The PDK used here is IHP SG13G2 with a modified .lib file: the timing, capacitance and power values were changed, while the .lef, .gds and wire RC files are unchanged. All results below are for the modified .lib, and differ from what the original PDK gives.

==> src/rtl/req_arbiter83_pkg.sv <==
// req_arbiter83_pkg
//   Shared definitions for the req_arbiter83 block: arbiter state encoding,
//   requester count / index width, and the active-low 7-segment patterns
//   (bit order gfedcba) for digits 0..7 plus the blank pattern.
//   Optional feature macro used by the block: ROUND_ROBIN_EN.
package req_arbiter83_pkg;

  localparam int NREQ = 8;
  localparam int IDXW = 3;

  typedef enum logic [1:0] {
    IDLE     = 2'd0,
    GRANT    = 2'd1,
    COOLDOWN = 2'd2
  } state_t;

  localparam logic [6:0] SEG_BLANK = 7'h7F;
  localparam logic [6:0] SEG_0     = 7'h40;
  localparam logic [6:0] SEG_1     = 7'h79;
  localparam logic [6:0] SEG_2     = 7'h24;
  localparam logic [6:0] SEG_3     = 7'h30;
  localparam logic [6:0] SEG_4     = 7'h19;
  localparam logic [6:0] SEG_5     = 7'h12;
  localparam logic [6:0] SEG_6     = 7'h02;
  localparam logic [6:0] SEG_7     = 7'h78;

  function automatic logic [6:0] seg7(input logic [IDXW-1:0] idx);
    logic [6:0] s;
    case (idx)
      3'd0:    s = SEG_0;
      3'd1:    s = SEG_1;
      3'd2:    s = SEG_2;
      3'd3:    s = SEG_3;
      3'd4:    s = SEG_4;
      3'd5:    s = SEG_5;
      3'd6:    s = SEG_6;
      default: s = SEG_7;
    endcase
    return s;
  endfunction

endpackage

==> src/rtl/req_arbiter83_if.sv <==
// req_arbiter83_if
//   Request/grant bundle between requesters (master) and the arbiter (slave).
//   Signals:
//     en        arbitration enable
//     req       request lines, one per requester
//     rls       early release of the current grant
//     grant     one-hot grant
//     gnt_idx   binary index of the (last) winner
//     gnt_valid high while grant is non-zero
//     busy      high in GRANT and COOLDOWN
//     hex0      active-low 7-segment digit of gnt_idx, blank when idle
interface req_arbiter83_if;
  import req_arbiter83_pkg::*;

  logic            en;
  logic [NREQ-1:0] req;
  logic            rls;
  logic [NREQ-1:0] grant;
  logic [IDXW-1:0] gnt_idx;
  logic            gnt_valid;
  logic            busy;
  logic [6:0]      hex0;

  modport master (
    output en, req, rls,
    input  grant, gnt_idx, gnt_valid, busy, hex0
  );

  modport slave (
    input  en, req, rls,
    output grant, gnt_idx, gnt_valid, busy, hex0
  );
endinterface

==> src/rtl/req_arbiter83_grant_timer.sv <==
// grant_timer
//   Loadable down-counter with a zero flag. Load has priority over
//   decrement; decrement saturates at zero.
//   Ports:
//     clk, rst      clock, synchronous active-high reset (count -> 0)
//     load_i        load load_val_i into the counter
//     load_val_i    value to load
//     dec_i         decrement by one
//     zero_o        count is zero
module grant_timer #(
  parameter int CNT_W = 8
) (
  input  logic             clk,
  input  logic             rst,
  input  logic             load_i,
  input  logic [CNT_W-1:0] load_val_i,
  input  logic             dec_i,
  output logic             zero_o
);

  logic [CNT_W-1:0] cnt_q;
  logic [CNT_W-1:0] cnt_d;

  always_comb begin
    cnt_d = cnt_q;
    if (load_i) begin
      cnt_d = load_val_i;
    end else if (dec_i && (cnt_q != '0)) begin
      cnt_d = cnt_q - 1'b1;
    end
  end

  always_ff @(posedge clk) begin
    if (rst) begin
      cnt_q <= '0;
    end else begin
      cnt_q <= cnt_d;
    end
  end

  assign zero_o = (cnt_q == '0);

endmodule

==> src/rtl/req_arbiter83.sv <==
// req_arbiter83
//   Time-sliced arbiter for eight requesters sharing one indicator. A winner
//   holds a registered one-hot grant for HOLD_CYCLES cycles (or less on
//   release, loss of its request, or loss of enable), followed by a single
//   COOLDOWN cycle. The winner index and its 7-segment digit are registered
//   alongside the grant.
//   Optional feature macro: ROUND_ROBIN_EN (round-robin winner selection from
//   a rotating pointer); undefined gives fixed priority, highest index wins.
//   Ports:
//     clk  clock
//     rst  synchronous active-high reset
//     bus  req_arbiter83_if.slave (en/req/rls in, grant/index/display out)
module req_arbiter83
  import req_arbiter83_pkg::*;
#(
  parameter int HOLD_CYCLES = 4,
  parameter int CNT_W       = 8
) (
  input  logic           clk,
  input  logic           rst,
  req_arbiter83_if.slave bus
);

  state_t          state_q;
  logic [NREQ-1:0] grant_q;
  logic [IDXW-1:0] idx_q;
  logic            valid_q;
  logic            busy_q;
  logic [6:0]      hex_q;

  logic [IDXW-1:0] winner;
  logic            can_grant;
  logic            end_grant;
  logic            tmr_zero;
  logic            tmr_load;
  logic            tmr_dec;

`ifdef ROUND_ROBIN_EN
  logic [IDXW-1:0] ptr_q;

  // First asserted request at or after the pointer, wrapping 7 -> 0.
  function automatic logic [IDXW-1:0] pick_winner(input logic [NREQ-1:0] r,
                                                  input logic [IDXW-1:0] p);
    logic [IDXW-1:0] w;
    logic [IDXW-1:0] cand;
    logic            found;
    w     = '0;
    found = 1'b0;
    for (int k = 0; k < NREQ; k++) begin
      cand = p + IDXW'(k);
      if (!found && r[cand]) begin
        w     = cand;
        found = 1'b1;
      end
    end
    return w;
  endfunction

  assign winner = pick_winner(bus.req, ptr_q);
`else
  // Highest asserted index wins, like a priority 8-to-3 encoder.
  function automatic logic [IDXW-1:0] pick_winner(input logic [NREQ-1:0] r);
    logic [IDXW-1:0] w;
    w = '0;
    for (int k = 0; k < NREQ; k++) begin
      if (r[k]) begin
        w = IDXW'(k);
      end
    end
    return w;
  endfunction

  assign winner = pick_winner(bus.req);
`endif

  assign can_grant = bus.en && (|bus.req);
  assign end_grant = tmr_zero || bus.rls || !bus.req[idx_q] || !bus.en;

  // A new slice can start from IDLE or at the end of the one COOLDOWN
  // cycle, which keeps back-to-back grants exactly one idle cycle apart.
  assign tmr_load = (state_q != GRANT) && can_grant;
  assign tmr_dec  = (state_q == GRANT) && !end_grant;

  grant_timer #(.CNT_W(CNT_W)) u_timer (
    .clk        (clk),
    .rst        (rst),
    .load_i     (tmr_load),
    .load_val_i (CNT_W'(HOLD_CYCLES - 1)),
    .dec_i      (tmr_dec),
    .zero_o     (tmr_zero)
  );

  always_ff @(posedge clk) begin
    if (rst) begin
      state_q <= IDLE;
      grant_q <= '0;
      idx_q   <= '0;
      valid_q <= 1'b0;
      busy_q  <= 1'b0;
      hex_q   <= SEG_BLANK;
`ifdef ROUND_ROBIN_EN
      ptr_q   <= '0;
`endif
    end else begin
      case (state_q)
        IDLE, COOLDOWN: begin
          if (can_grant) begin
            state_q <= GRANT;
            grant_q <= NREQ'(1) << winner;
            idx_q   <= winner;
            valid_q <= 1'b1;
            busy_q  <= 1'b1;
            hex_q   <= seg7(winner);
`ifdef ROUND_ROBIN_EN
            ptr_q   <= winner + 1'b1;
`endif
          end else begin
            // idx_q keeps the last winner while idle.
            state_q <= IDLE;
            grant_q <= '0;
            valid_q <= 1'b0;
            busy_q  <= 1'b0;
            hex_q   <= SEG_BLANK;
          end
        end
        GRANT: begin
          // Any mix of terminating conditions yields a single COOLDOWN.
          if (end_grant) begin
            state_q <= COOLDOWN;
            grant_q <= '0;
            valid_q <= 1'b0;
            hex_q   <= SEG_BLANK;
          end
        end
        default: begin
          state_q <= IDLE;
          grant_q <= '0;
          valid_q <= 1'b0;
          busy_q  <= 1'b0;
          hex_q   <= SEG_BLANK;
        end
      endcase
    end
  end

  assign bus.grant     = grant_q;
  assign bus.gnt_idx   = idx_q;
  assign bus.gnt_valid = valid_q;
  assign bus.busy      = busy_q;
  assign bus.hex0      = hex_q;

endmodule

==> src/flat_wrapper.sv <==
// flat-port wrapper written by rule: the top's interface ports become plain ports
module req_arbiter83_flat import req_arbiter83_pkg::*;
#(
  parameter int HOLD_CYCLES = 4,
  parameter int CNT_W       = 8
)
  (clk, rst, bus_en, bus_req, bus_rls, bus_grant, bus_gnt_idx, bus_gnt_valid, bus_busy, bus_hex0);
  req_arbiter83_if bus_i ();
  input  logic clk;
  input  logic rst;
  input wire logic [$bits(bus_i.en)-1:0] bus_en;
  input wire logic [$bits(bus_i.req)-1:0] bus_req;
  input wire logic [$bits(bus_i.rls)-1:0] bus_rls;
  output wire logic [$bits(bus_i.grant)-1:0] bus_grant;
  output wire logic [$bits(bus_i.gnt_idx)-1:0] bus_gnt_idx;
  output wire logic [$bits(bus_i.gnt_valid)-1:0] bus_gnt_valid;
  output wire logic [$bits(bus_i.busy)-1:0] bus_busy;
  output wire logic [$bits(bus_i.hex0)-1:0] bus_hex0;
  assign bus_i.en = bus_en;
  assign bus_i.req = bus_req;
  assign bus_i.rls = bus_rls;
  assign bus_grant = bus_i.grant;
  assign bus_gnt_idx = bus_i.gnt_idx;
  assign bus_gnt_valid = bus_i.gnt_valid;
  assign bus_busy = bus_i.busy;
  assign bus_hex0 = bus_i.hex0;
  req_arbiter83 #(.HOLD_CYCLES(HOLD_CYCLES), .CNT_W(CNT_W)) u_core (.clk(clk), .rst(rst), .bus(bus_i));
endmodule
==> config.mk <==
export PLATFORM = ihp-sg13g2
export DESIGN_NAME = req_arbiter83_flat
export DESIGN_NICKNAME = d
export VERILOG_FILES = /design/src/rtl/req_arbiter83_pkg.sv /design/src/rtl/req_arbiter83_if.sv /design/src/rtl/req_arbiter83_grant_timer.sv /design/src/rtl/req_arbiter83.sv /design/src/flat_wrapper.sv
export SDC_FILE = /design/constraint.sdc
export NUM_CORES = 1
export LEC_CHECK = 0
export ABC_AREA = 1
export BUFFER_PORTS_ARGS = -buffer_cell sg13g2_buf_2
export CORE_UTILIZATION = 50
export DETAILED_ROUTE_END_ITERATION = 12
export LIB_FILES = /design/modified/sg13g2_stdcell_typ_1p20V_25C.lib
export PLACE_DENSITY = 0.74
export SYNTH_ARGS = -nofsm -noshare
export SYNTH_HDL_FRONTEND = slang
export SYNTH_HIERARCHICAL = 1
export SYNTH_SLANG_ARGS = --single-unit
==> constraint.sdc <==
create_clock -name clk -period 2.06 [get_ports clk]
set_input_delay 0.412 -clock clk [delete_from_list [all_inputs] [get_ports clk]]
set_output_delay 0.412 -clock clk [all_outputs]
set_load 0.1 [all_outputs]
==> ihp-sg13g2_excerpts/config.mk <==
# From ihp-sg13g2/config.mk (excerpt)
# The design's config.mk overrides what is set with ?=.
export DONT_USE_CELLS += \
sg13g2_lgcp_1 \
sg13g2_sighold \
sg13g2_slgcp_1 \
sg13g2_dfrbp_2
export CORE_MARGIN ?= 17.5
export PLACE_DENSITY ?= 0.65
export MIN_ROUTING_LAYER    ?= Metal2
export MAX_ROUTING_LAYER    ?= Metal5
==> ihp-sg13g2_excerpts/tech.lef <==
# From ihp-sg13g2/lef/sg13g2_tech.lef (excerpt)
LAYER Metal1
  TYPE ROUTING ;
  DIRECTION HORIZONTAL ;
  PITCH 0.42 ;
  WIDTH 0.16 ;
END Metal1
LAYER Metal2
  TYPE ROUTING ;
  DIRECTION VERTICAL ;
  PITCH 0.48 ;
  WIDTH 0.20 ;
END Metal2
LAYER Metal3
  TYPE ROUTING ;
  DIRECTION HORIZONTAL ;
  PITCH 0.42 ;
  WIDTH 0.20 ;
END Metal3
LAYER Metal4
  TYPE ROUTING ;
  DIRECTION VERTICAL ;
  PITCH 0.48 ;
  WIDTH 0.20 ;
END Metal4
LAYER Metal5
  TYPE ROUTING ;
  DIRECTION HORIZONTAL ;
  PITCH 0.42 ;
  WIDTH 0.20 ;
END Metal5
# From ihp-sg13g2/lef/sg13g2_stdcell.lef (excerpt)
SITE CoreSite
  CLASS CORE ;
  SIZE 0.48 BY 3.78 ;
END CoreSite
==> ihp-sg13g2_excerpts/setRC.tcl <==
# From ihp-sg13g2/setRC.tcl (excerpt)
# Resistance in kohm and capacitance in pF, per um of wire. Final timing uses extracted values instead.
set_layer_rc -layer Metal2 -resistance 2.53519E-03 -capacitance 1.69121E-04
set_layer_rc -layer Metal3 -resistance 1.54329E-03 -capacitance 1.82832E-04
set_layer_rc -layer Metal4 -resistance 6.31424E-04 -capacitance 1.66454E-04
set_layer_rc -layer Metal5 -resistance 6.84051E-04 -capacitance 8.57431E-05
set_wire_rc -signal -resistance 2.07259E-03 -capacitance 1.73072E-04
set_wire_rc -clock -resistance 2.48603E-03 -capacitance 1.44812E-04
==> ihp-sg13g2_excerpts/modified/cells.lib <==
/* modified .lib: these are not the original PDK's values */
/* An excerpt, not the whole library; the values are the modified ones that the flow read. It holds,
   for a selection of cell families, the type with the most instances after synthesis of the first
   run. Some cells of the worst setup path after synthesis of the first run are included. Some of
   that path's arcs have their delay table, with only the index points near the path's slews and
   loads. Of an arc's conditions, only those that set its delay on the path are kept. Further tables
   are examples, with their first few index points only. Everything else is left out. */
/* /design/modified/sg13g2_stdcell_typ_1p20V_25C.lib (modified) */
library (sg13g2_stdcell_typ_1p20V_25C) {
  delay_model : table_lookup;
  capacitive_load_unit (1,pf);
  leakage_power_unit : "1pW";
  time_unit : "1ns";
  voltage_unit : "1V";
  nom_voltage : 1.2;
  power_lut_template (POWER_7x7ds1) {
    variable_1 : input_transition_time;
    variable_2 : total_output_net_capacitance;
  }
  lu_table_template (TIMING_DELAY_7x7ds1) {
    variable_1 : input_net_transition;
    variable_2 : total_output_net_capacitance;
  }
  power_lut_template (passive_POWER_7x1ds1) {
    variable_1 : input_transition_time;
  }
  cell (sg13g2_a21oi_1) {
    area : 9.072;
    cell_leakage_power : 208.348;
    pin (Y) {
      direction : "output";
      function : "!((A1*A2)+B1)";
      internal_power () {
        related_pin : "B1";
        rise_power (POWER_7x7ds1) {
          index_1 ("0.0186, 0.0966, 0.174");
          index_2 ("0.001, 0.0234, 0.039");
          values ( \
            "0.00332922, 0.00399347, 0.00393219", \
            "0.00324097, 0.00362402, 0.00369532", \
            "0.00346959, 0.00351037, 0.00359871" \
          );
        }
      }
    }
    pin (A1) {
      direction : "input";
      capacitance : 0.00265225;
    }
    pin (A2) {
      direction : "input";
      capacitance : 0.00268355;
    }
    pin (B1) {
      direction : "input";
      capacitance : 0.0025329;
    }
  }
  cell (sg13g2_a21oi_2) {
    area : 14.5152;
    pin (Y) {
      direction : "output";
      function : "!((A1*A2)+B1)";
      timing () {
        related_pin : "B1";
        timing_sense : negative_unate;
        timing_type : combinational;
        when : "(A1 * !A2)";
        cell_fall (TIMING_DELAY_7x7ds1) {
          index_1 ("0.0186, 0.0966");
          index_2 ("0.001, 0.0468");
          values ( \
            "0.0168341, 0.0620842", \
            "0.0331484, 0.10079" \
          );
        }
      }
    }
    pin (A1) {
      direction : "input";
      capacitance : 0.00511548;
    }
    pin (A2) {
      direction : "input";
      capacitance : 0.00535065;
    }
    pin (B1) {
      direction : "input";
      capacitance : 0.0049633;
    }
  }
  cell (sg13g2_and2_1) {
    area : 9.072;
    cell_leakage_power : 253.202;
    pin (X) {
      direction : "output";
      function : "(A*B)";
      timing () {
        related_pin : "A";
        timing_sense : positive_unate;
        timing_type : combinational;
        cell_rise (TIMING_DELAY_7x7ds1) {
          index_1 ("0.0186, 0.0966");
          index_2 ("0.001, 0.0234");
          values ( \
            "0.0875127, 0.178308", \
            "0.130003, 0.222083" \
          );
        }
      }
    }
    pin (A) {
      direction : "input";
      capacitance : 0.00256799;
    }
    pin (B) {
      direction : "input";
      capacitance : 0.00256148;
    }
  }
  cell (sg13g2_buf_1) {
    area : 7.2576;
    cell_leakage_power : 240.491;
    pin (X) {
      direction : "output";
      function : "A";
    }
    pin (A) {
      direction : "input";
      capacitance : 0.00215022;
    }
  }
  cell (sg13g2_buf_2) {
    area : 9.072;
    pin (X) {
      direction : "output";
      function : "A";
      timing () {
        related_pin : "A";
        timing_sense : positive_unate;
        timing_type : combinational;
        cell_fall (TIMING_DELAY_7x7ds1) {
          index_1 ("0.0186, 0.0966");
          index_2 ("0.001, 0.0468");
          values ( \
            "0.0836353, 0.167918", \
            "0.13334, 0.219404" \
          );
        }
      }
    }
    pin (A) {
      direction : "input";
      capacitance : 0.0024883;
    }
  }
  cell (sg13g2_dfrbpq_1) {
    area : 48.9888;
    cell_leakage_power : 1291.61;
    pin (Q) {
      direction : "output";
      function : "IQ";
      timing () {
        related_pin : "CLK";
        timing_sense : non_unate;
        timing_type : rising_edge;
        cell_fall (TIMING_DELAY_7x7ds1) {
          index_1 ("0.0186, 0.0966");
          index_2 ("0.001, 0.0234");
          values ( \
            "0.111085, 0.150565", \
            "0.138164, 0.177734" \
          );
        }
      }
    }
    pin (CLK) {
      direction : "input";
      capacitance : 0.00362828;
      internal_power () {
        rise_power (passive_POWER_7x1ds1) {
          index_1 ("0.0186, 0.0966, 0.174");
          values ( \
            "0.0178958, 0.01727, 0.0173128" \
          );
        }
      }
    }
    pin (D) {
      direction : "input";
      capacitance : 0.0018597;
    }
    pin (RESET_B) {
      direction : "input";
      capacitance : 0.00666352;
    }
    ff (IQ,IQN) {
      clear : "RESET_B'";
      clocked_on : "CLK";
      next_state : "D";
    }
  }
  cell (sg13g2_inv_1) {
    area : 5.4432;
    cell_leakage_power : 113.406;
    pin (Y) {
      direction : "output";
      function : "!(A)";
      timing () {
        related_pin : "A";
        timing_sense : negative_unate;
        timing_type : combinational;
        cell_fall (TIMING_DELAY_7x7ds1) {
          index_1 ("0.0186, 0.0966, 0.174");
          index_2 ("0.001, 0.0234");
          values ( \
            "0.0178954, 0.0649334", \
            "0.0357158, 0.106065", \
            "0.0453661, 0.136706" \
          );
        }
      }
    }
    pin (A) {
      direction : "input";
      capacitance : 0.00289612;
    }
  }
  cell (sg13g2_nand2_1) {
    area : 7.2576;
    cell_leakage_power : 210.426;
    pin (Y) {
      direction : "output";
      function : "!(A*B)";
      internal_power () {
        related_pin : "B";
        rise_power (POWER_7x7ds1) {
          index_1 ("0.0186, 0.0966, 0.174");
          index_2 ("0.001, 0.0234, 0.039");
          values ( \
            "0.00328004, 0.00352812, 0.00348662", \
            "0.00302352, 0.00329922, 0.00330796", \
            "0.00321914, 0.00319553, 0.00325793" \
          );
        }
      }
    }
    pin (A) {
      direction : "input";
      capacitance : 0.00268391;
    }
    pin (B) {
      direction : "input";
      capacitance : 0.00276965;
    }
  }
  cell (sg13g2_nand3_1) {
    area : 9.072;
    pin (Y) {
      direction : "output";
      function : "!(A*B*C)";
      timing () {
        related_pin : "C";
        timing_sense : negative_unate;
        timing_type : combinational;
        cell_rise (TIMING_DELAY_7x7ds1) {
          index_1 ("0.0186, 0.0966");
          index_2 ("0.001, 0.0234");
          values ( \
            "0.0373501, 0.114114", \
            "0.0734868, 0.166114" \
          );
        }
      }
    }
    pin (A) {
      direction : "input";
      capacitance : 0.00267819;
    }
    pin (B) {
      direction : "input";
      capacitance : 0.00279883;
    }
    pin (C) {
      direction : "input";
      capacitance : 0.00277063;
    }
  }
  cell (sg13g2_nor2_1) {
    area : 7.2576;
    cell_leakage_power : 127.702;
    pin (Y) {
      direction : "output";
      function : "!(A+B)";
    }
    pin (A) {
      direction : "input";
      capacitance : 0.00337515;
    }
    pin (B) {
      direction : "input";
      capacitance : 0.00324016;
    }
  }
  cell (sg13g2_nor3_1) {
    area : 9.072;
    pin (Y) {
      direction : "output";
      function : "!(A+B+C)";
      timing () {
        related_pin : "C";
        timing_sense : negative_unate;
        timing_type : combinational;
        cell_rise (TIMING_DELAY_7x7ds1) {
          index_1 ("0.0966, 0.174, 0.3294");
          index_2 ("0.001, 0.0234");
          values ( \
            "0.102308, 0.36521", \
            "0.123389, 0.404028", \
            "0.15287, 0.48059" \
          );
        }
      }
    }
    pin (A) {
      direction : "input";
      capacitance : 0.00334219;
    }
    pin (B) {
      direction : "input";
      capacitance : 0.00335471;
    }
    pin (C) {
      direction : "input";
      capacitance : 0.00321762;
    }
  }
  cell (sg13g2_o21ai_1) {
    area : 9.072;
    cell_leakage_power : 291.272;
    pin (Y) {
      direction : "output";
      function : "!((A1+A2)*B1)";
      timing () {
        related_pin : "A1";
        timing_sense : negative_unate;
        timing_type : combinational;
        cell_rise (TIMING_DELAY_7x7ds1) {
          index_1 ("0.0186, 0.0966");
          index_2 ("0.001, 0.0234");
          values ( \
            "0.0474575, 0.158775", \
            "0.0676973, 0.181783" \
          );
        }
      }
    }
    pin (A1) {
      direction : "input";
      capacitance : 0.00360756;
    }
    pin (A2) {
      direction : "input";
      capacitance : 0.00357444;
    }
    pin (B1) {
      direction : "input";
      capacitance : 0.0034343;
    }
  }
  cell (sg13g2_tiehi) {
    area : 7.2576;
    cell_leakage_power : 113.81;
    pin (L_HI) {
      direction : "output";
      function : "1";
    }
  }
}
(results with the modified .lib)
# Yosys cells after proc, flatten, opt, wreduce, memory -nomap -nowiden
# Index checks and enable logic that the tools add are counted.
word_totals:
  romBits: 0
  out_inout_bits: 20
  latch_bits: 0
  register_bits: 30
  ram_bits: 0
  input_bits: 12
  mem_count: 0
  elab_cells: 65
op_classes:
  div_mod_pow: 0
  mul: 0
  n_reduce_logical: 19
  eq_ne: 10
  mux: 25
  bitwise: 0
  n_shift: 1
  order_cmp: 1
  n_addsub: 1
op_table:
  columns: ["cell", "n"]
  rows:
  - ["$pmux W7 S7", 1]
  - ["$mux W8", 2]
  - ["$pmux W8 S2", 1]
  - ["$mux W7", 2]
  - ["$pmux W7 S2", 1]
  - ["$mux W3", 4]
  - ["$mux W2", 5]
  - ["$eq A3 B3 Y1 const B", 3]
  - ["$logic_not A8 Y1", 1]
  - ["$reduce_bool A8 Y1", 1]
  - ["$reduce_or A8 Y1", 1]
  - ["$shl A1 B3 Y8 const A", 1]
  - ["$sub A8 B1 Y8 const B", 1]
  - ["$eq A3 B2 Y1 const B", 2]
  - ["$mux W1", 5]
  - ["$logic_and A1 B1 Y1", 4]
  - ["$lt A3 B4 Y1 const B", 1]
  - ["$ne A2 B1 Y1 const B", 2]
  - ["$pmux W1 S2", 2]
  - ["$pmux W2 S2", 1]
  - ["$reduce_or A2 Y1", 2]
  - ["$bmux W1 S3", 1]
  - ["$eq A3 B1 Y1 const B", 1]
  - ["$logic_not A1 Y1", 3]
  - ["other kinds (7)", 9]

# Longest topological paths before layout
# Gate-level depths: netlist of the first run.
depth:
  depth_word: 11
  mapped_depth: 15

# Cells and area by module
# Netlist of the first run, hierarchy kept.
by_module_without_submodules:
  columns: ["module", "cells_each", "seq_area_each_um2", "area_each_um2", "n_inst"]
  rows:
  - ["req_arbiter83", 140, 1028.8, 2055.7, 1]
  - ["grant_timer", 79, 391.9, 943.5, 1]

# Least setup slack after synthesis of the first run
# OpenSTA, ideal clock, no wires.
synth_timing:
  path_kind: "flip-flop to flip-flop"
  start: "reg u_core.u_timer.cnt_q[0]"
  end: "reg u_core.u_timer.cnt_q[6]"
  path_stages_with_launch: 16
  synth_period_minus_slack_ns: 1.487
  required_ns: 1.970
  slack_ns: 0.573
  setup_time_ns: 0.090
  t_arrival_ns: 1.397
  path_cell_list: "dfrbpq_1 nor2_2 nand4_1 nor3_1 nand2_1 inv_1 inv_1 nand3_1 a21oi_1 inv_1 a21oi_2 buf_2 inv_1 a21oi_1 nor2_1 a21oi_1"
synth_via:
  elab_chain_cells: 7
  word_cells_on_any_way: 9
  cone_classes: "1 x add/sub; 8 x reduce/logical"
synth_rtl:
  columns: ["element", "line_no", "rtl"]
  rows:
  - ["start: declaration", "req_arbiter83_grant_timer.sv:21", "logic [CNT_W-1:0] cnt_q;"]
  - ["start signal: assignment", "req_arbiter83_grant_timer.sv:37", "cnt_q <= cnt_d;"]
  - ["$logic_not A8 Y1", "req_arbiter83_grant_timer.sv:41", "assign zero_o = (cnt_q == '0);"]
  - ["named net u_core.tmr_zero", "req_arbiter83.sv:34", "logic tmr_zero;"]
  - ["$logic_or A1 B1 Y1 (3 in a row)", "req_arbiter83.sv:77", "assign end_grant = tmr_zero || bus.rls || !bus.req[idx_q] || !bus.en;"]
  - ["$logic_not A1 Y1", "req_arbiter83.sv:82", "assign tmr_dec = (state_q == GRANT) && !end_grant;"]
  - ["$logic_and A1 B1 Y1", "req_arbiter83.sv:82", null]
  - ["named net u_core.tmr_dec", "req_arbiter83.sv:36", "logic tmr_dec;"]
  - ["$logic_and A1 B1 Y1", "req_arbiter83_grant_timer.sv:28", "end else if (dec_i && (cnt_q != '0)) begin"]
# The timed path passes the listed nets, and every way through them passes these cells.
# A chain may end at the register's enable or synchronous reset.

# Worst setup path after layout of the first run
layout_timing:
  start: "reg u_core.u_timer.cnt_q[0]"
  end: "reg u_core.hex_q[4], in the netlist u_core/bus.hex0[4]"
layout_via:
  elab_chain_cells: 5
layout_rtl:
  columns: ["element", "line_no", "rtl"]
  rows:
  - ["$logic_not A8 Y1", "req_arbiter83_grant_timer.sv:41", null]
  - ["named net u_core.tmr_zero", "req_arbiter83.sv:34", null]
  - ["$logic_or A1 B1 Y1 (3 in a row)", "req_arbiter83.sv:77", null]
  - ["$ne A2 B1 Y1 (no line)", null, null]
  - ["end signal: assignment", "req_arbiter83.sv:113", "hex_q <= seg7(winner);"]
  - ["end: declaration", "req_arbiter83.sv:29", "logic [6:0] hex_q;"]
# The timed path passes the listed nets, and every way through them passes these cells.

# Use of the excerpt's cells after synthesis of the first run
synth_cells_by_type:
  columns: ["lib_cell", "n", "area_um2"]
  rows:
  - ["a21oi_1", 44, 399.2]
  - ["inv_1", 36, 196.0]
  - ["nand2_1", 35, 254.0]
  - ["dfrbpq_1", 29, 1420.7]
  - ["o21ai_1", 19, 172.4]
  - ["nand3_1", 17, 154.2]
  - ["nor2_1", 8, 58.1]
  - ["and2_1", 3, 27.2]
  - ["nor3_1", 3, 27.2]
  - ["buf_1", 3, 21.8]
  - ["a21oi_2", 2, 29.0]
  - ["tiehi", 2, 14.5]
  - ["buf_2", 1, 9.1]
  - ["types not in the excerpt (11)", 17, 215.9]
  - ["all cells", 219, 2999.2]

# Cell delays on the worst setup path before layout of the first run
# OpenSTA, ideal clock, no wires.
synth_path_start:
  path_kind: "flip-flop to flip-flop"
  launch_clk_at_ns: 0.0000
synth_path_arcs:
  columns: ["lib_cell", "arc", "edge_in_out", "input_transition_ns", "output_load_pF", "cell_delay_ns", "t_out_ns"]
  rows:
  - ["dfrbpq_1", "CLK to Q", "rise to fall", 0.0000, 0.0146, 0.1287, 0.1287]
  - ["nor2_2", "A to Y", "fall to rise", 0.0386, 0.0111, 0.0977, 0.2263]
  - ["nand4_1", "A to Y", "rise to fall", 0.0834, 0.0113, 0.1953, 0.4216]
  - ["nor3_1", "C to Y", "fall to rise", 0.1949, 0.0054, 0.1831, 0.6047]
  - ["nand2_1", "A to Y", "rise to fall", 0.1677, 0.0028, 0.0901, 0.6948]
  - ["inv_1", "A to Y", "fall to rise", 0.0657, 0.0030, 0.0351, 0.7299]
  - ["inv_1", "A to Y", "rise to fall", 0.0270, 0.0027, 0.0235, 0.7534]
  - ["nand3_1", "C to Y", "fall to rise", 0.0151, 0.0026, 0.0411, 0.7946]
  - ["a21oi_1", "B1 to Y", "rise to fall", 0.0389, 0.0028, 0.0275, 0.8221]
  - ["inv_1", "A to Y", "fall to rise", 0.0361, 0.0051, 0.0338, 0.8559]
  - ["a21oi_2", "B1 to Y", "rise to fall", 0.0290, 0.0240, 0.0433, 0.8992]
  - ["buf_2", "A to X", "fall to fall", 0.0768, 0.0305, 0.1759, 1.0751]
  - ["inv_1", "A to Y", "fall to rise", 0.0815, 0.0063, 0.0502, 1.1252]
  - ["a21oi_1", "B1 to Y", "rise to fall", 0.0410, 0.0112, 0.0466, 1.1718]
  - ["nor2_1", "B to Y", "fall to rise", 0.0895, 0.0106, 0.1509, 1.3227]
  - ["a21oi_1", "A2 to Y", "rise to fall", 0.1460, 0.0019, 0.0747, 1.3974]
synth_path_end:
  t_arrival_ns: 1.3974
  required_ns: 1.9702
  slack_ns: 0.5728

(results with the modified .lib)
==> key figures, run 1 <==
Timing
  • Clk_skew: 0.0102 ns
  • Final period util: 0.821
  • Pins Over Slew Limit: 0
  • Relative slew slack: 0.881
  • Final setup violation count: 0
  • RSZ-0062 raised after global routing: no
  • Worst Max-Slew Pin Slew: 0.298 ns
  • Setup WS post-layout: 0.368 ns
  • Tmin final: 1.69 ns
  • Fmax: 591 MHz
  • Fin. Hold Viols: 0
  • Max-fanout violation count: 0
  • Total negative slack: 0 ns

Clock network
  • CTS H-tree depth: 3
  • Longest Clk Path Bufs: 2
  • Post-CTS Setup Bufs: 0
  • CTS buffer count: 9
  • Clk sinks: 29
  • Clk Tree Root Cell: buf_4
  • Clock Latency Late Sink: 0.32 ns
  • Reg clk slew, reported paths: 0.06 ns
  • CTS tree: done
  • CTS resizes: 0
  • Cts hold-fix bufs: 0

Final layout
  • Share of cells above drive strength 1: 0.180
  • Area of the multi-input gates: 1270 µm²
  • Fillers: 332
  • Ant diodes: 0
  • Register area: 1420 µm²
  • Synthesis-to-finish area growth: 23.0%
  • Nets: 311

Setup path
  • Required @ worst endpoint: 2.28 ns
  • Max incr delay on CP: 0.23 ns
  • Crit-path max FO: 8
  • Slowest CP cell: nor3_1
  • Delay-heaviest family, CP: simple AND/OR/NAND/NOR gates
  • Source of the worst register-to-register timing path: u_core/u_timer/cnt_q[0]$_SDFFE_PP0P_
  • CP Buf/Inv Count: 5
  • R2R Setup Slk: 0.37 ns
  • Most common cell on crit path: inv_1
  • CP startpoint kind: register
  • CP arrival: 1.92 ns
  • CP endpoint kind: register
  • CP Depth: 14
  • Reg2Reg Depth: 14
  • Reg-to-Reg End: u_core/bus.hex0[4]$_SDFFE_PP1P_
  • Critical-path cell list: nor2_2 -> nand4_1 -> nor3_1 -> nand2_1 -> inv_1 -> inv_1 -> nand3_1 -> a21oi_1 -> inv_1 -> a21oi_2 -> buf_1 -> buf_1 -> a21oi_1 -> nand2_1
  • Setup CP Type: register to register

Synthesis
  • Top-count cell post-synth: a21oi_1
  • Avg Cell Area, Syn: 13.7 µm²
  • Post-Syn Instances: 219
  • FF+latch count, synth: 29
  • Post-Synthesis Cell Area: 3000 µm²
  • Ys Warns: 5
  • Leading area contributor after synthesis: dfrbpq_1
  • Area share of the largest cell type after synthesis: 0.474
  • Post-synth top cells: a21oi_1, inv_1, nand2_1
  • Sequential share of the synthesized area: 0.474
  • Synth area leaders: dfrbpq_1, a21oi_1, nand2_1, inv_1, o21ai_1
  • Post-synthesis cell type count: 24
  • Primary FF master, synth: dfrbpq_1

Pwr
  • Sw Pwr: 0.000313 W
  • VDD IR max: 5.41 mV
  • Sw frac: 0.160
  • Int Pwr: 0.00164 W
  • Gate power share: 0.108
  • Leakage power total: 295 nW
  • Clock Power Share: 0.241
  • Sequential share of power: 0.651
  • Power per cell area: 529 nW/µm²

Placement
  • I/O Buffers: 31
  • Placer Congestion: 0.466
  • Setup WS pre-CTS: 0.306 ns
  • Post-DP HPWL: 4380 µm

Global route
  • Initial antenna violation count: 0
  • Maximum number of pins on one net before global-route repair: 9
  • Vias in the first global route: 1610
  • First-pass GRT wire length: 9120 µm
  • Total congestion overflow: 0
  • Total track usage: 0.0662

Job
  • Max-cap viol count: 0

Floorplanning
  • DIE AREA: 12600 µm²
  • Tapcells: 0
  • CORE AREA: 5810 µm²
  • FP Rows: 20
  • Die Y: 112 µm
  • IO Count: 32
  • Initial Utilization: 0.517
  • Die width: 112 µm

Detailed routing
  • Via/cell ratio: 5.16
  • Total wire length: 5560 µm
  • Vias: 1548
  • First-pass iteration count of the detailed router: 4
  • DRC: 0
  • DRT iter0 DRCs: 83
  • Routed length per placed instance: 18.5 µm
  • Routed Antenna Nets: 0

Worst hold path
  • Worst hold path startpoint: u_core/bus.gnt_idx[2]$_SDFFE_PP0P_
  • Hold EP: u_core/bus.gnt_idx[2]$_SDFFE_PP0P_
  • Worst hold path depth: 2
  • Hold crit path type: register to register

Run status
  • Outcome: finished clean
power by group through the flow:
stage	Combinational (W)	Clock (W)	Sequential [W]
2_1_floorplan	0.000108	0	0.00134
3_3_place_gp	0.000209	0	0.00129
3_5_place_dp	0.000210	0	0.00129
4_1_cts	0.000211	0.000482	0.00127
5_1_grt	0.000232	0.000507	0.00127
6_report	0.000211	0.000470	0.00127
flip-flops by register name, summed over array words and instances, names as in the netlist:
name                  flops
u_core/u_timer/cnt_q      8
u_core/state_q            1
u_core/bus.gnt_valid      1
u_core/bus.hex0           7
u_core/bus.busy           1
u_core/bus.grant          8
u_core/bus.gnt_idx        3
kinds of logic (layout without fill, tap and decap cells):
family,after synthesis,in the layout,synth area share
AND/OR/NAND/NOR,78,78,0.217
AO/OA/AOI/OAI,67,67,0.208
flip-flops,29,29,0.474
other,3,37,0.00726
buffers and inverters,42,89,0.0944
per-layer routing:
layer | routed length (µm) | part of all wire | GRT usage
Metal2 | 3170 | 0.57 | 0.173
Metal3 | 2210 | 0.40 | 0.101
Metal4 | 161 | 0.029 | 0
Metal5 | 16 | 0.0029 | 0
area by class of cell:
type / count / share of cell area
clock buffer: 12 / 0.0472
inverter: 37 / 0.0560
multi-input combinational: 145 / 0.345
sequential: 29 / 0.385
tie: 37 / 0.0728
timing repair buffer: 40 / 0.0939
placed cells by master, fill, tap and decap left out, types with 2 or more instances in the layout:
cell type / netlist / final
tiehi: 2 / 31
a21oi_2: 2 / 2
nand2_2: 4 / 4
inv_1: 36 / 36
nor2_1: 8 / 8
nor2_2: 3 / 3
dfrbpq_1: 29 / 29
a21oi_1: 44 / 44
nor3_1: 3 / 3
nand3_1: 17 / 17
and2_1: 3 / 3
buf_1: 3 / 9
nand2_1: 35 / 35
buf_2: 1 / 31
tielo: 1 / 6
buf_4: 0 / 12
nand4_1: 2 / 2
o21ai_1: 19 / 19
tightest hold or removal path, cell delays in order, from the launching register on:
cell and delay, ns:
dfrbpq_1 0.15, inv_1 0.03, a21oi_1 0.05
worst max path at each step:
stage | to | slack (ns) | start
floorplan | u_core/u_timer/cnt_q[6]$_SDFFE_PP0P_ | 0.57 | u_core/u_timer/cnt_q[0]$_SDFFE_PP0P_
global placement | u_core/bus.hex0[6]$_SDFFE_PP1P_ | 0.29 | bus_req[7]
detailed placement | u_core/u_timer/cnt_q[1]$_SDFFE_PP0P_ | 0.31 | bus_req[7]
CTS | u_core/bus.hex0[4]$_SDFFE_PP1P_ | 0.38 | u_core/u_timer/cnt_q[0]$_SDFFE_PP0P_
global route | u_core/bus.hex0[4]$_SDFFE_PP1P_ | 0.22 | u_core/u_timer/cnt_q[0]$_SDFFE_PP0P_
finish | u_core/bus.hex0[4]$_SDFFE_PP1P_ | 0.37 | u_core/u_timer/cnt_q[0]$_SDFFE_PP0P_
through the flow:
stage	total power, W	area (µm²)	util	hold WS (ns)	std cells
final	0.00195	3690	0.636	0.243	300
after global routing	0.00201	3690	0.636	0.253	300
after CTS	0.00196	3690	0.636	0.247	300
after detailed placement	0.00150	3520	0.606	0.235	288
after global placement	0.00150	3520	0.606	0.221	288
after floorplan	0.00145	3250	-	0.207	253
Note: power is estimated with default switching activity, not from simulation.
==> run 2, diff against run 1 <==
--- a/config.mk
+++ b/config.mk
@@ -10,7 +10,7 @@
 export CORE_UTILIZATION = 50
 export DETAILED_ROUTE_END_ITERATION = 12
 export LIB_FILES = /design/modified/sg13g2_stdcell_typ_1p20V_25C.lib
-export PLACE_DENSITY = 0.74
+export PLACE_DENSITY = 0.77
 export SYNTH_ARGS = -nofsm -noshare
 export SYNTH_HDL_FRONTEND = slang
 export SYNTH_HIERARCHICAL = 1
==> constraint.sdc (replaced) <==
create_clock -name clk -period 1.35 [get_ports clk]
set_input_delay 0.27 -clock clk [delete_from_list [all_inputs] [get_ports clk]]
set_output_delay 0.27 -clock clk [all_outputs]
set_load 0.1 [all_outputs]
(results with the modified .lib)
==> key figures, run 2 (synthesis results as in run 1) <==
Run status
  • Outcome: finished clean

Pwr
  • Int Pwr: 0.00258 W (+57%)
  • Sw frac: 0.158 (-0.00189)
  • VDD IR max: 7.24 mV (+34%)
  • Sequential share of power: 0.634 (-0.017)
  • Leakage power total: 265 nW (-9.9%)
  • Clock Power Share: 0.248 (+0.007)
  • Power per cell area: 777 nW/µm² (+47%)
  • Gate power share: 0.118 (+0.010)
  • Sw Pwr: 0.000485 W (+55%)

Floorplanning
  • DIE AREA: 12600 µm² (unchanged)
  • FP Rows: 20 (unchanged)
  • Tapcells: 0 (unchanged)
  • CORE AREA: 5810 µm² (unchanged)
  • Initial Utilization: 0.517 (unchanged)
  • IO Count: 32 (unchanged)
  • Die Y: 112 µm (unchanged)
  • Die width: 112 µm (unchanged)

Setup path
  • Crit-path max FO: 7 (-1)
  • Setup CP Type: register to register
  • CP arrival: 1.51 ns (-0.41 ns)
  • CP endpoint kind: register
  • Required @ worst endpoint: 1.57 ns (-0.71 ns)
  • CP startpoint kind: register

Global route
  • Global-route Metal4 utilization: 0 (unchanged)
  • Total congestion overflow: 0 (unchanged)
  • Initial antenna violation count: 0 (unchanged)
  • First-pass GRT wire length: 9810 µm (+7.7%)
  • Metal2 Usage GRT: 0.201 (+0.0288)
  • Maximum number of pins on one net before global-route repair: 9 (unchanged)
  • Total track usage: 0.0708 (+0.00463)
  • Metal3 usage: 0.0956 (-0.00549)
  • GR peak layer: Metal2
  • Vias in the first global route: 1623 (+0.81%)

Detailed routing
  • Total wire length: 5950 µm (+7.1%)
  • Routed length per placed instance: 18.1 µm (-2.0%)
  • Vias: 1659 (+7.2%)
  • DRT iter0 DRCs: 64 (-23%)
  • DRC: 0 (unchanged)
  • First-pass iteration count of the detailed router: 4 (unchanged)
  • Routed Antenna Nets: 0 (unchanged)
  • Via/cell ratio: 5.06 (-2.0%)

Timing
  • Worst Max-Slew Pin Slew: 0.300 ns (+0.00119 ns)
  • Tmin final: 1.29 ns (-0.403 ns)
  • Total negative slack: 0 ns (unchanged)
  • Fmax: 775 MHz (+31%)
  • Final setup violation count: 0 (unchanged)
  • Max-fanout violation count: 0 (unchanged)
  • Final period util: 0.955 (+0.134)
  • Pins Over Slew Limit: 0 (unchanged)
  • Relative slew slack: 0.881 (about the same)
  • Clk_skew: 0.00912 ns (-0.00110 ns)
  • Setup WS post-layout: 0.0604 ns (-0.307 ns)
  • Hold slack: 0.175 ns (-0.0681 ns)
  • Fin. Hold Viols: 0 (unchanged)
  • RSZ-0062 raised after global routing: yes

Clock network
  • Clk sinks: 29 (unchanged)
  • Reg clk slew, reported paths: 0.05 ns (about the same)
  • Post-CTS Setup Bufs: 0 (unchanged)
  • CTS H-tree depth: 3 (unchanged)
  • Longest Clk Path Bufs: 2 (unchanged)
  • CTS buffer count: 9 (unchanged)
  • CTS tree: done
  • Cts hold-fix bufs: 0 (unchanged)
  • Clk Tree Root Cell: buf_4
  • Clock Latency Late Sink: 0.31 ns (about the same)

Final layout
  • Synthesis-to-finish area growth: 31.6%
  • Nets: 335 (+7.7%)
  • Ant diodes: 0 (unchanged)
  • Commonest non-fill, non-tap cell in the layout: a21oi_1
  • Commonest cells after routing, fill and taps aside: a21oi_1, nand2_1, buf_2, inv_1, buf_1
  • Area of the multi-input gates: 1290 µm² (+1.3%)
  • Post-route core utilization: 0.680 (+0.0444)
  • Non-Filler Instances: 328 (+9.3%)
  • Share of cells above drive strength 1: 0.204 (+0.0243)
  • Fillers: 334 (+0.60%)
  • Register area: 1430 µm² (+0.38%)

Placement
  • I/O Buffers: 31 (unchanged)
  • Placer Congestion: 0.471 (+0.97%)
  • Setup WS pre-CTS: -0.0284 ns (-0.334 ns)
  • Placed Cells: 312 (+8.3%)
  • Post-DP HPWL: 4780 µm (+8.9%)

Worst hold path
  • Hold crit path type: primary input to register

Job
  • Max-cap viol count: 0 (unchanged)
run 2: critical path, stage by stage (launching register included):
cell and delay (ns):
dfrbpq_2 0.14, nor2_2 0.08, nand4_1 0.17, nor3_2 0.15, nand2_1 0.10, inv_1 0.05, inv_2 0.03, nand3_1 0.05
a21oi_1 0.03, inv_1 0.04, a21oi_2 0.04, o21ai_1 0.12, nand3_1 0.15, a21oi_1 0.08
run 2: through the flow:
stage,cell area (µm²),power (W)
floorplan,3270,0.00222
global placement,3720,0.00232
detailed placement,3720,0.00232
CTS,3920,0.00307
global route,3950,0.00316
finish,3950,0.00307
run 2: area by class of cell:
cell class              count  area share
multi-input cells         145       0.327
tie cells                  37      0.0680
flip-flops and latches     29       0.361
inverters                  37      0.0533
clock buffers              16      0.0515
repair buffers             64       0.139
run 2: path summary, 6_finish.rpt:
path | slack (ns) | endpoint | cells past startpoint | startpoint
setup reg to reg | 0.06 | u_core/u_timer/cnt_q[2]$_SDFFE_PP0P_ | 13 | u_core/u_timer/cnt_q[0]$_SDFFE_PP0P_
hold / removal | 0.17 | u_core/u_timer/cnt_q[2]$_SDFFE_PP0P_ | 2 | rst
setup / recovery | 0.06 | u_core/u_timer/cnt_q[2]$_SDFFE_PP0P_ | 13 | u_core/u_timer/cnt_q[0]$_SDFFE_PP0P_
hold reg to reg | 0.23 | u_core/u_timer/cnt_q[7]$_SDFFE_PP0P_ | 2 | u_core/u_timer/cnt_q[7]$_SDFFE_PP0P_
run 2: power groups by stage:
| stage | logic [W] | clock network, W | registers, W |
|---|---|---|---|
| after floorplan | 0.000166 | 0 | 0.00205 |
| after global placement | 0.000351 | 0 | 0.00197 |
| after detailed placement | 0.000353 | 0 | 0.00197 |
| after CTS | 0.000354 | 0.000775 | 0.00194 |
| after global routing | 0.000392 | 0.000818 | 0.00195 |
| final | 0.000362 | 0.000760 | 0.00194 |
run 2: timing repair:
| action | in CTS | in global routing |
|---|---|---|
| gates resized for setup | 0 | 7 |
| hold endpoints to repair | 0 | 0 |
| endpoints found under the setup margin | 0 | 24 |
run 2: metal layers:
layer,part of all wire,vias up,wire [µm]
Metal5,0,-,0
Metal4,0.022,0,133
Metal3,0.39,37,2340
Metal2,0.59,705,3480
Metal1,-,917,-
==> run 3, diff against run 2 <==
--- a/config.mk
+++ b/config.mk
@@ -7,10 +7,13 @@
 export LEC_CHECK = 0
 export ABC_AREA = 1
 export BUFFER_PORTS_ARGS = -buffer_cell sg13g2_buf_2
-export CORE_UTILIZATION = 50
+export CELL_PAD_IN_SITES_DETAIL_PLACEMENT = 1
+export CELL_PAD_IN_SITES_GLOBAL_PLACEMENT = 2
+export CORE_ASPECT_RATIO = 0.5
+export CORE_UTILIZATION = 31
 export DETAILED_ROUTE_END_ITERATION = 12
 export LIB_FILES = /design/modified/sg13g2_stdcell_typ_1p20V_25C.lib
-export PLACE_DENSITY = 0.77
+export PLACE_DENSITY_LB_ADDON = 0.1
 export SYNTH_ARGS = -nofsm -noshare
 export SYNTH_HDL_FRONTEND = slang
 export SYNTH_HIERARCHICAL = 1
(results with the modified .lib)
==> key figures, run 3 (synthesis results as in run 1) <==
Detailed routing
  • Via/cell ratio: 4.99 (-1.3%)
  • Metal3 WL: 2970 µm (+27%)
  • First-pass iteration count of the detailed router: 4 (unchanged)
  • Routed length per placed instance: 20.4 µm (+13%)
  • Vias: 1692 (+2.0%)
  • Total wire length: 6930 µm (+16%)
  • Max layer used: Metal4
  • DRT iter0 DRCs: 79 (+23%)
  • DRC: 0 (unchanged)
  • DR WL Metal4: 65 µm (-51%)
  • Routed Antenna Nets: 0 (unchanged)
  • Metal2 WL: 3890 µm (+12%)

Timing
  • Pins Over Slew Limit: 0 (unchanged)
  • Max-fanout violation count: 0 (unchanged)
  • Relative slew slack: 0.882 (+0.00104)
  • Tmin final: 1.40 ns (+0.109 ns)
  • Setup WS post-layout: -0.0489 ns (-0.109 ns)
  • Fin. Hold Viols: 0 (unchanged)
  • Final period util: 1.04 (+0.0809)
  • Fmax: 715 MHz (-7.8%)
  • RSZ-0062 raised after global routing: yes
  • Worst Max-Slew Pin Slew: 0.297 ns (-0.00262 ns)
  • Final setup violation count: 12 (+12)
  • Clk_skew: 0.00438 ns (-0.00474 ns)

Clock network
  • Reg clk slew, reported paths: 0.04 ns (about the same)
  • Clk Tree Root Cell: buf_8
  • Clock Latency Late Sink: 0.24 ns (-0.07 ns)
  • CTS tree: done
  • CTS H-tree depth: 3 (unchanged)
  • Cts hold-fix bufs: 0 (unchanged)
  • Clk sinks: 29 (unchanged)
  • CTS buffer count: 9 (unchanged)
  • Longest Clk Path Bufs: 2 (unchanged)

Run status
  • Failing checks: setup timing
  • Outcome: finished with violations

Placement
  • Setup WS pre-CTS: -0.107 ns (-0.0788 ns)
  • I/O Buffers: 31 (unchanged)
  • Post-DP HPWL: 5450 µm (+14%)
  • Placer Congestion: 0.464 (-1.3%)

Pwr
  • VDD IR max: 35.7 mV (+390%)
  • Leakage power total: 634 nW (+140%)
  • Power per cell area: 851 nW/µm² (+9.6%)

Setup path
  • Delay-heaviest family, CP: simple AND/OR/NAND/NOR gates
  • CP Buf/Inv Count: 4 (+1)
  • Slowest CP cell: buf_2
  • CP arrival: 1.55 ns (+0.04 ns)
  • Setup CP Type: register to register
  • CP startpoint kind: register
  • Crit-path max FO: 6 (-1)
  • Critical-path cell list: nor2_2 -> nand4_1 -> nor3_2 -> nand2_1 -> inv_1 -> inv_2 -> nand3_1 -> a21oi_1 -> inv_1 -> a21oi_2 -> o21ai_1 -> buf_2 -> o21ai_1 -> a21oi_2
  • CP endpoint kind: register
  • Max incr delay on CP: 0.19 ns (+0.02 ns)
  • Required @ worst endpoint: 1.50 ns (-0.07 ns)

Floorplanning
  • IO Count: 32 (unchanged)
  • Tapcells: 0 (unchanged)
  • Die Y: 105 µm (-7.0%)
  • Die width: 174 µm (+55%)
  • FP Rows: 18 (-10%)
  • Initial Utilization: 0.318 (-0.199)
  • CORE AREA: 9440 µm² (+63%)
  • DIE AREA: 18200 µm² (+44%)

Final layout
  • Commonest cells after routing, fill and taps aside: a21oi_1, buf_1, buf_2
  • Register area: 1420 µm² (-0.13%)
  • Post-route core utilization: 0.438 (-0.242)
  • Nets: 346 (+3.3%)
  • Area of the multi-input gates: 1300 µm² (+0.42%)
  • Fillers: 722 (+120%)
  • Share of cells above drive strength 1: 0.206 (+0.00222)
  • Synthesis-to-finish area growth: 37.8%
  • Ant diodes: 0 (unchanged)
  • Commonest non-fill, non-tap cell in the layout: a21oi_1

Global route
  • Vias in the first global route: 1872 (+15%)
  • First-pass GRT wire length: 11300 µm (+15%)
  • Maximum number of pins on one net before global-route repair: 9 (unchanged)
  • Initial antenna violation count: 0 (unchanged)
  • Total track usage: 0.0547 (-0.0161)
  • Total congestion overflow: 0 (unchanged)

Worst hold path
  • Hold crit path type: register to register

Job
  • Max-cap viol count: 0 (unchanged)
[run 3: cell types whose count changed in the layout (fill, tap and decap cells not counted), sizes merged]
cell,before,now
buf,80,91
[run 3: routing by layer]
layer	up-vias	GRT usage
Metal1	943	-
Metal2	741	0.140
Metal3	8	0.0862
Metal4	0	0
Metal5	-	0
[run 3: area by class of cell]
type / instances / share of cell area
multi-input combinational: 145 / 0.313
timing repair buffer: 75 / 0.158
tie: 37 / 0.0650
inverter: 37 / 0.0505
sequential: 29 / 0.345
clock buffer: 16 / 0.0689
[run 3: power breakdown]
part           total (W)  switching (W)  internal [W]
clock            0.00119       0.000308      0.000881
sequential       0.00195      0.0000193       0.00193
combinational   0.000380       0.000232      0.000148
[run 3: repair_timing]
| item | in CTS | in global routing |
|---|---|---|
| setup buffers | 3 | 4 |
| pin swaps | 3 | 3 |
| setup endpoints to repair | 21 | 23 |
| resized for setup | 3 | 4 |
[run 3: worst min-delay path, stage by stage (launching register included)]
cell	delay, ns
dfrbpq_1	0.14
o21ai_1	0.03
a21oi_1	0.04
[run 3: path summary, 6_finish.rpt]
path                                          end  slack (ns)  cells after the start                                  from
max          u_core/u_timer/cnt_q[3]$_SDFFE_PP0P_       -0.05                     14  u_core/u_timer/cnt_q[0]$_SDFFE_PP0P_
min          u_core/u_timer/cnt_q[7]$_SDFFE_PP0P_        0.23                      2  u_core/u_timer/cnt_q[7]$_SDFFE_PP0P_
max reg2reg  u_core/u_timer/cnt_q[3]$_SDFFE_PP0P_       -0.05                     14  u_core/u_timer/cnt_q[0]$_SDFFE_PP0P_
min reg2reg  u_core/u_timer/cnt_q[7]$_SDFFE_PP0P_        0.23                      2  u_core/u_timer/cnt_q[7]$_SDFFE_PP0P_
[run 3: through the flow]
| stage | hold WS, ns | setup TNS, ns | std cells | instance area (µm²) | total power (W) |
|---|---|---|---|---|---|
| final | 0.232 | -0.318 | 339 | 4130 | 0.00352 |
| after global routing | 0.246 | -3.84 | 339 | 4130 | 0.00362 |
| after CTS | 0.234 | 0 | 335 | 4080 | 0.00354 |
| after detailed placement | 0.226 | -1.45 | 316 | 3760 | 0.00234 |
| after global placement | 0.228 | -0.394 | 316 | 3760 | 0.00234 |
| after floorplan | 0.207 | -0.542 | 253 | 3270 | 0.00222 |
